File: config.mk
export PLATFORM = ihp-sg13g2
export DESIGN_NAME = uart_echo_fifo
export DESIGN_NICKNAME = d
export VERILOG_FILES = /design/src/rtl/uart_echo_fifo.sv
export SDC_FILE = /design/constraint.sdc
export NUM_CORES = 1
export LEC_CHECK = 0
export ABC_AREA = 0
export BUFFER_PORTS_ARGS = -buffer_cell sg13g2_buf_2
export CAP_MARGIN = 20
export CORE_MARGIN = 25
export CORE_UTILIZATION = 55
export CTS_CLUSTER_SIZE = 4
export DETAILED_ROUTE_END_ITERATION = 16
export HOLD_SLACK_MARGIN = 0.15
export PLACE_DENSITY_LB_ADDON = 0.25
export SLEW_MARGIN = 10
export SYNTH_ARGS = -nofsm -noshare
export SYNTH_HDL_FRONTEND = slang
export SYNTH_SLANG_ARGS = --single-unit
File: constraint.sdc
create_clock -name clk -period 3.7 [get_ports clk]
set_clock_uncertainty 0.05 [all_clocks]
set_input_delay 0.37 -clock clk [delete_from_list [all_inputs] [get_ports clk]]
set_output_delay 0.37 -clock clk [all_outputs]
set_load 0.02 [all_outputs]
File: src/rtl/uart_echo_fifo.sv
// Buffered UART echo engine: FIFO between uart_rx and uart_tx with per-byte case transform.
// Optional CR -> CR LF expansion is built when UART_ECHO_CRLF_EN is defined.
module uart_echo_fifo #(
    parameter int DATA_WIDTH   = 8,
    parameter int FIFO_DEPTH   = 16,
    parameter int BUSY_TIMEOUT = 4
) (
    input  logic                            clk,
    input  logic                            rst,
    input  logic [DATA_WIDTH-1:0]           rxData,
    input  logic                            rxDataValid,
    input  logic                            txBusy,
    output logic [DATA_WIDTH-1:0]           txData,
    output logic                            txDataValid,
    input  logic [1:0]                      mode,
    input  logic                            clr_ovf,
    output logic [$clog2(FIFO_DEPTH):0]     fifo_level,
    output logic                            overflow
);

    localparam int AW = $clog2(FIFO_DEPTH);
    localparam int PW = AW + 1;
    localparam int CW = $clog2(BUSY_TIMEOUT + 1);

    localparam logic [1:0] MODE_UPPER = 2'b01;
    localparam logic [1:0] MODE_LOWER = 2'b10;
    localparam logic [1:0] MODE_MUTE  = 2'b11;

    typedef enum logic [2:0] {
        S_IDLE,
        S_ISSUE,
        S_WAIT_BUSY,
        S_WAIT_DONE
`ifdef UART_ECHO_CRLF_EN
        , S_ISSUE_LF
`endif
    } state_t;

    state_t                  state_q, state_d;
    logic [DATA_WIDTH-1:0]   mem [FIFO_DEPTH];
    logic [PW-1:0]           wr_ptr, rd_ptr, level;
    logic [CW-1:0]           wait_cnt;
    logic [DATA_WIDTH-1:0]   head, issue_data, tx_hold;
    logic                    empty, full, pop, tx_valid;
    logic                    push_req, accept, drop;

    // Case rules only touch 7-bit ASCII letters; wider frames with upper bits set pass through.
    function automatic logic [DATA_WIDTH-1:0] xform(input logic [DATA_WIDTH-1:0] d,
                                                    input logic [1:0] m);
        logic [DATA_WIDTH-1:0] r;
        r = d;
        if ((d >> 8) == '0) begin
            if (m == MODE_UPPER && d[7:0] >= 8'h61 && d[7:0] <= 8'h7A)
                r = d - DATA_WIDTH'(8'h20);
            else if (m == MODE_LOWER && d[7:0] >= 8'h41 && d[7:0] <= 8'h5A)
                r = d + DATA_WIDTH'(8'h20);
        end
        return r;
    endfunction

    assign level    = wr_ptr - rd_ptr;
    assign empty    = (level == '0);
    assign full     = (level == PW'(FIFO_DEPTH));
    assign head     = mem[rd_ptr[AW-1:0]];
    assign push_req = rxDataValid && (mode != MODE_MUTE);
    assign accept   = push_req && (!full || pop);
    assign drop     = push_req && full && !pop;

    // NOTE: storage has no reset; pointers alone define valid contents, so the array maps to plain RAM.
    always_ff @(posedge clk) begin
        if (accept)
            mem[wr_ptr[AW-1:0]] <= rxData;
    end

    // NOTE: sequential state uses non-blocking assignments so every register samples pre-edge values.
    always_ff @(posedge clk or posedge rst) begin
        if (rst) begin
            wr_ptr   <= '0;
            rd_ptr   <= '0;
            overflow <= 1'b0;
        end else begin
            if (accept) wr_ptr <= wr_ptr + 1'b1;
            if (pop)    rd_ptr <= rd_ptr + 1'b1;
            if (drop)
                overflow <= 1'b1;
            else if (clr_ovf)
                overflow <= 1'b0;
        end
    end

    always_ff @(posedge clk or posedge rst) begin
        if (rst) begin
            state_q  <= S_IDLE;
            wait_cnt <= '0;
            tx_hold  <= '0;
        end else begin
            state_q  <= state_d;
            wait_cnt <= (state_q == S_WAIT_BUSY) ? wait_cnt + 1'b1 : '0;
            if (tx_valid)
                tx_hold <= issue_data;
        end
    end

`ifdef UART_ECHO_CRLF_EN
    logic lf_pend_q;

    always_ff @(posedge clk or posedge rst) begin
        if (rst)
            lf_pend_q <= 1'b0;
        else if (state_q == S_ISSUE && issue_data == DATA_WIDTH'(8'h0D))
            lf_pend_q <= 1'b1;
        else if (state_q == S_ISSUE_LF)
            lf_pend_q <= 1'b0;
    end
`endif

    // NOTE: every output of this block gets a default first, so no path can infer a latch.
    always_comb begin
        state_d    = state_q;
        tx_valid   = 1'b0;
        pop        = 1'b0;
        issue_data = xform(head, mode);
        case (state_q)
            S_IDLE: begin
`ifdef UART_ECHO_CRLF_EN
                if (lf_pend_q && !txBusy)
                    state_d = S_ISSUE_LF;
                else
`endif
                if (!empty && !txBusy)
                    state_d = S_ISSUE;
            end
            S_ISSUE: begin
                tx_valid = 1'b1;
                pop      = 1'b1;
                state_d  = S_WAIT_BUSY;
            end
            S_WAIT_BUSY: begin
                if (txBusy)
                    state_d = S_WAIT_DONE;
                else if (wait_cnt == CW'(BUSY_TIMEOUT - 1))
                    state_d = S_IDLE;
            end
            S_WAIT_DONE: begin
                if (!txBusy)
                    state_d = S_IDLE;
            end
`ifdef UART_ECHO_CRLF_EN
            S_ISSUE_LF: begin
                tx_valid   = 1'b1;
                issue_data = DATA_WIDTH'(8'h0A);
                state_d    = S_WAIT_BUSY;
            end
`endif
            default: state_d = S_IDLE;
        endcase
    end

    // txData shows the live frame during an issue and the last issued frame otherwise.
    assign txData      = tx_valid ? issue_data : tx_hold;
    assign txDataValid = tx_valid;
    assign fifo_level  = level;

endmodule

==> run metrics, run 1 <==
Resize count post-CTS 0; first-pass GRT wire length 34900 µm; Hold Path Sink state_q[0]$_DFFE_PP0P_; Slew @ Worst Pin 0.936 ns; CP Data Required Time 3.28 ns; max frequency 321 MHz; final hold vios 0; WL Metal4 411 µm; Cell Pwr Density 468 nW/µm²; FF-to-FF setup slack 1.07 ns; post-layout min period 3.12 ns; diode count 0; outcome finished with violations; final number of setup-violating endpoints 0; Critical Setup Path Class flip-flop to primary output; row count 40; nets@finish 748; DR iter-0 viols 205; Netlist cell types 31; relative slew slack 0.627; area of the mapped netlist 13200 µm²; RR Startpoint wr_ptr[2]$_DFFE_PP0P_; Routed Antenna Nets 0; Hold WC Path Type input port to flip-flop; Avg Cell Area, Syn 25.1 µm²; Metal3 wire length 9810 µm; Mapped Cells 527; DPL Wire Length 16100 µm; critical hold path startpoint txBusy; max-cap violations 0; Crit Path Max Fanout 8; top sig layer Metal5; CTS buffer count 49; grt total ovfl 0; H-tree depth 5; max-fanout violation count 1; Tot GR Track Use 0.0732; wire length per cell 30.0 µm; largest net degree at the start of global routing 17; setup TNS 0 ns; YS warnings 1; share of cells above drive strength 1 0.107; core footprint 23300 µm²; Slew Limit Fails 0; DRC 0; Worst R2R Path Depth 10; io pins 30; port bufs 29; worst path arrival time 2.70 ns; VDD IR-drop max 7.51 mV; DRT Pass-1 Iters 5; Area growth, synth to finish 19.5%; startpoint type of the worst setup path flip-flop; hold path cells 2; Clock transition at path regs 0.02 ns; leakage 592 nW; Initial Util 0.567; initial antenna violation count 0; RSZ-0062 raised after global routing no; sequential share of the synthesized area 0.564; placer congestion estimate 0.510; die height 205 µm; Crit. End Element primary output; violated checks fanout limit; clock buffer depth 3; CTS Root Cell buf_8; postcts setup bufs 0; Clock Latency Late Sink 0.36 ns; vias 4460; Tcrit/Tclk final 0.843; total die area 42000 µm²; via/cell ratio 6.04; Yosys reg bits 152; routed wire length 22200 µm; # hold bufs at CTS 3; CTS sink count 152; vias in the first global route 4829; hold slack 0.175 ns; Metal2 wire length 12000 µm; TritonCTS clock tree built; Tap Cells 0; Die X 205 µm; RR Endpoint mem[10][3]$_DFFE_PP_
-- flip-flops by register name, indices dropped and copies added (netlist names) --
name      cells
mem         128
overflow      1
rd_ptr        5
state_q       2
tx_hold       8
wait_cnt      3
wr_ptr        5
-- critical path, cell delays in order, from the launching register on --
cell and delay (ns):
dfrbpq_1 0.23, buf_1 0.32, buf_1 0.38, buf_1 0.31, mux4_1 0.30, mux4_1 0.26, nor2b_1 0.10, o21ai_1 0.06
or4_1 0.12, nand4_1 0.12, buf_2 0.13
-- cell families after synthesis --
group / count (synthesis) / synth area share
flip-flops: 152 / 0.564
AO/OA/AOI/OAI: 29 / 0.0220
XOR/XNOR: 19 / 0.0209
multiplexers: 174 / 0.286
buffers and inverters: 61 / 0.0453
other: 1 / 0.000549
AND/OR/NAND/NOR: 91 / 0.0617
-- synthesized netlist by cell type --
library cell    n  area share
inv_1           9      0.0037
or3_1           1     0.00096
and2_1          5      0.0034
xor2_1          5      0.0055
tiehi           1     0.00055
mux2_1        143        0.20
or4_1           2      0.0022
or2_1           1     0.00069
nand2_1        14      0.0077
a22oi_1         3      0.0025
and4_1          1      0.0011
nand2b_1        5      0.0034
mux4_1         31       0.089
a21o_1          3      0.0029
nor2b_1         7      0.0048
xnor2_1        14       0.015
nor2_1         19       0.010
nor2b_2         1     0.00096
nand4_1        11      0.0091
buf_4          18       0.020
buf_8           2      0.0036
o21ai_1        15       0.010
a21oi_1         6      0.0041
buf_2           5      0.0034
nor4_1          1     0.00082
nand3b_1        1     0.00096
a221oi_1        2      0.0022
nor3_1          8      0.0055
dfrbpq_1      152        0.56
buf_1          27       0.015
nand3_1        14      0.0096
-- placed cells by master (no fill, tap or decap) --
master,count
nand2_1,14
a21oi_1,6
buf_1,48
tiehi,128
nor2_1,19
nand3b_1,1
a22oi_1,3
inv_1,17
and4_1,1
mux2_1,143
or3_1,1
buf_8,33
nor2b_2,1
and2_1,5
dlygate4sd3_1,3
buf_16,16
xor2_1,5
nand2b_1,5
nor3_1,8
xnor2_1,14
a21o_1,3
or2_1,1
nor2b_1,7
nor4_1,1
or4_1,2
buf_2,29
o21ai_1,15
nand3_1,14
a221oi_1,2
dfrbpq_1,152
nand4_1,11
mux4_1,31
-- per-stage QoR --
stage | cell area, µm² | worst slack [ns] | util | power, mW | instances
4_1_cts | 15800 | 0.540 | 0.678 | 7.42 | 739
6_report | 15800 | 0.582 | 0.678 | 7.39 | 739
5_1_grt | 15800 | 0.367 | 0.678 | 7.70 | 739
3_3_place_gp | 14200 | 1.01 | 0.609 | 5.49 | 679
3_5_place_dp | 14200 | 0.959 | 0.609 | 5.55 | 679
2_1_floorplan | 14100 | 1.57 | - | 5.03 | 654
-- worst max path at each step --
stage                               start        end
finish              rd_ptr[0]$_DFFE_PP0P_  txData[5]
global route        rd_ptr[0]$_DFFE_PP0P_  txData[5]
CTS                 rd_ptr[0]$_DFFE_PP0P_  txData[5]
detailed placement  rd_ptr[0]$_DFFE_PP0P_  txData[5]
global placement    rd_ptr[0]$_DFFE_PP0P_  txData[5]
floorplan           rd_ptr[0]$_DFFE_PP0P_  txData[5]
-- layout make-up --
cell class,count,area [µm²]
fillers,1014,7510
inverters,9,49.0
clock inverters,8,43.5
repair buffers,80,660
clock buffers,49,1500
multi-input cells,313,5160
tie cells,128,929
flip-flops and latches,152,7450
-- per-layer routing --
layer | GRT usage | vias up
Metal1 | - | 2346
Metal2 | 0.183 | 2041
Metal3 | 0.117 | 71
Metal4 | 0 | 2
Metal5 | 0 | -
-- report_power, final --
group / internal [mW] / switching, mW
combinational: 1.12 / 0.919
clock: 1.29 / 0.558
sequential: 3.24 / 0.268
total: 5.64 / 1.74
(Power assumes the default switching activity.)
==> run 2, diff against run 1 <==
--- a/config.mk
+++ b/config.mk
@@ -5,7 +5,7 @@
 export SDC_FILE = /design/constraint.sdc
 export NUM_CORES = 1
 export LEC_CHECK = 0
-export ABC_AREA = 0
+export ABC_AREA = 1
 export BUFFER_PORTS_ARGS = -buffer_cell sg13g2_buf_2
 export CAP_MARGIN = 20
 export CORE_MARGIN = 25
==> constraint.sdc (replaced) <==
create_clock -name clk -period 2.9 [get_ports clk]
set_clock_uncertainty 0.05 [all_clocks]
set_input_delay 0.29 -clock clk [delete_from_list [all_inputs] [get_ports clk]]
set_output_delay 0.29 -clock clk [all_outputs]
set_load 0.02 [all_outputs]
==> run 2 against run 1 <==
Effect of this change: global-route usage up 1.1 points; sequential cell count unchanged; synthesized cell count up 75%; die area up 4.5%; register-to-register slack worse by 0.37 ns; the run still ends with fanout limit unresolved; design area up 7.0%; clock power up 28%; routed wire length up 25%; critical path type unchanged; clock-buffer cell count unchanged; critical path depth up 8; synthesized area up 6.0%; sequential share of layout area down 3.1 points.
==> run metrics, run 2 <==
outcome finished with violations; violated checks fanout limit; total die area 43900 µm² (+4.5%); post-layout min period 2.59 ns; grt total ovfl 0 (unchanged); clock buffer depth 3 (unchanged); vias 6663 (+49%); Worst path max stage delay 0.20 ns (-0.18 ns); Yosys reg bits 152 (unchanged); Initial Util 0.569 (+0.00166); worst path cell trace buf_1 -> inv_1 -> buf_1 -> buf_2 -> nand2b_1 -> nand3_1 -> nand3_1 -> nand2_1 -> nand2_1 -> nand2_1 -> nand2_1 -> nand2_1 -> nor2_1 -> nor3_1 -> nor2_1 -> nand2_1 -> nand2_1 -> buf_2; Avg Cell Area, Syn 15.2 µm² (-39%); Mapped Cells 923 (+75%); area post-placement 15200 µm² (+6.8%); count of non-filler cells in the finished layout 1169 (+58%); setup TNS 0 ns (unchanged); Hold WC Path Type input port to flip-flop; FF-to-FF setup slack 0.70 ns (-0.37 ns); hold path cells 5 (+3); Largest register FFs 128 (unchanged); DRT Pass-1 Iters 5 (unchanged); Clock Latency Late Sink 0.37 ns (about the same); CTS sink count 152 (unchanged); Crit Path Max Fanout 8 (unchanged); synth cell count leaders nand2_1, dfrbpq_1, nand3_1, o21ai_1, nand2b_1; commonest cells after routing, fill and taps aside nand2_1, dfrbpq_1, tiehi, nand3_1, o21ai_1; final hold vios 0 (unchanged); initial antenna violation count 0 (unchanged); Tot GR Track Use 0.0846 (+0.0114); placed cell count 1100 (+62%); Hold Path Sink wr_ptr[1]$_DFFE_PP0P_; DR iter-0 viols 352 (+72%); Die X 210 µm (+2.2%); worst path arrival time 2.25 ns (-0.45 ns); core footprint 24600 µm² (+5.7%); die height 210 µm (+2.2%); Cell Pwr Density 576 nW/µm² (+23%); diode count 0 (unchanged); startpoint type of the worst setup path flip-flop; nets@finish 1178 (+57%); via/cell ratio 5.70 (-5.6%); cell family with most CP delay simple AND/OR/NAND/NOR gates; TritonCTS clock tree built; Area contributors post-synth dfrbpq_1, nand2_1, nand3_1; postcts setup bufs 0 (unchanged); Area growth, synth to finish 20.7%; sequential share of the synthesized area 0.532 (-0.0319); max frequency 385 MHz; Yosys top cell by area dfrbpq_1; Worst R2R Path Depth 13 (+3); critical hold path startpoint rxDataValid; max-fanout violation count 1 (unchanged); relative slew slack 0.789 (+0.163); Final Cell Area 16900 µm² (+7.0%); Routed Antenna Nets 0 (unchanged); H-tree depth 5 (unchanged); most numerous cell in the Yosys netlist nand2_1; DRC 0 (unchanged); share of cells above drive strength 1 0.0907 (-0.0162); Crit. End Element primary output; Tcrit/Tclk final 0.895; post-synth top area share 0.532 (-0.0319); DPL Wire Length 21200 µm (+32%); RSZ-0062 raised after global routing no; most common cell after layout, fill and taps aside nand2_1; crit path buf inv count 5 (+1); Netlist cell types 27 (-13%); vias in the first global route 6700 (+39%); port bufs 29 (unchanged); CP max stage cell buf_1; CTS Root Cell buf_8; io pins 30 (unchanged); row count 41 (+2.5%); Slew Limit Fails 0 (unchanged); Critical Setup Path Class flip-flop to primary output; largest net degree at the start of global routing 17 (unchanged); first-pass GRT wire length 43700 µm (+25%); Tap Cells 0 (unchanged); VDD IR-drop max 25.1 mV (+230%); YS warnings 1 (unchanged); routed wire length 27700 µm (+25%); area of the mapped netlist 14000 µm² (+6.0%); RR Startpoint wr_ptr[1]$_DFFE_PP0P_; RR Endpoint mem[5][0]$_DFFE_PP_; placer congestion estimate 0.514 (+0.65%); CP Data Required Time 2.56 ns (-0.72 ns); cell with the most instances on the worst path nand2_1; dominant synthesized flop cell dfrbpq_1; Clock transition at path regs 0.03 ns (about the same); max-cap violations 0 (unchanged); wire length per cell 23.7 µm (-21%); final number of setup-violating endpoints 0 (unchanged); leakage 576 nW (-2.8%); CTS buffer count 49 (unchanged); Slew @ Worst Pin 0.529 ns (-0.408 ns)
run 2: changes by cell type after synthesis, sizes merged, moves of 31 or more:
cell,previous run,this run
mux2,143,1
mux4,31,0
nand2,14,274
nand2b,5,57
nand3,14,110
nor2,19,51
o21ai,15,102
run 2: repair_timing:
item,4_1_cts,5_1_grt
hold endpoints to repair,37,0
gates resized for setup,0,2
hold buffers,12,0
setup endpoints to repair,0,1
run 2: final cells by class:
type | instances | area (µm²)
multi-input combinational | 676 | 5750
clock inverter | 8 | 43.5
fill | 1247 | 7720
inverter | 38 | 207
sequential | 152 | 7450
clock buffer | 49 | 1500
timing repair buffer | 118 | 1020
tie | 128 | 929
run 2: worst max-delay path by stage:
stage | slack, ns | cells after the start | to | from
finish | 0.31 | 18 | txData[5] | rd_ptr[0]$_DFFE_PP0P_
global route | 0.01 | 14 | txData[5] | rd_ptr[1]$_DFFE_PP0P_
CTS | 0.23 | 18 | txData[5] | rd_ptr[0]$_DFFE_PP0P_
detailed placement | 0.68 | 13 | mem[5][0]$_DFFE_PP_ | wr_ptr[1]$_DFFE_PP0P_
global placement | 0.74 | 13 | mem[9][7]$_DFFE_PP_ | wr_ptr[1]$_DFFE_PP0P_
floorplan | 1.17 | 14 | txData[5] | rd_ptr[1]$_DFFE_PP0P_
run 2: worst register-to-register path: cells and delay by family, from the launching register on:
kind                   cells  stage delay (ns)
AND/OR/NAND/NOR            9             1.09
XOR/XNOR                   2             0.32
buffers and inverters      1             0.26
flip-flops                 1             0.24
AO/OA/AOI/OAI              1             0.12
run 2: cells by family after synthesis:
logic type,synth area share
AND/OR/NAND/NOR,0.304
flip-flops,0.532
AO/OA/AOI/OAI,0.0907
buffers and inverters,0.0571
XOR/XNOR,0.0145
multiplexers,0.00130
other,0.000518
run 2: metal layers:
metal	vias to the layer above	GRT usage	routed length, µm	share of wire
Metal1	3480	-	-	-
Metal3	175	0.128	11700	0.42
Metal4	2	0.00402	1300	0.047
Metal5	-	0	34	0.0012
Metal2	3006	0.216	14700	0.53
run 2: power breakdown:
| part | internal [mW] | switching, mW |
|---|---|---|
| sequential | 4.15 | 0.350 |
| combinational | 1.08 | 1.80 |
| clock | 1.64 | 0.715 |
| total | 6.87 | 2.87 |
run 2: metrics by stage:
stage / utilization / hold slack, ns / setup slack [ns] / power [mW]
global placement: 0.615 / 0.207 / 0.738 / 7.27
CTS: 0.686 / 0.176 / 0.235 / 9.74
detailed placement: 0.615 / 0.213 / 0.684 / 7.34
floorplan: - / 0.196 / 1.17 / 6.47
finish: 0.686 / 0.192 / 0.305 / 9.73
global route: 0.686 / 0.199 / 0.0127 / 10.3
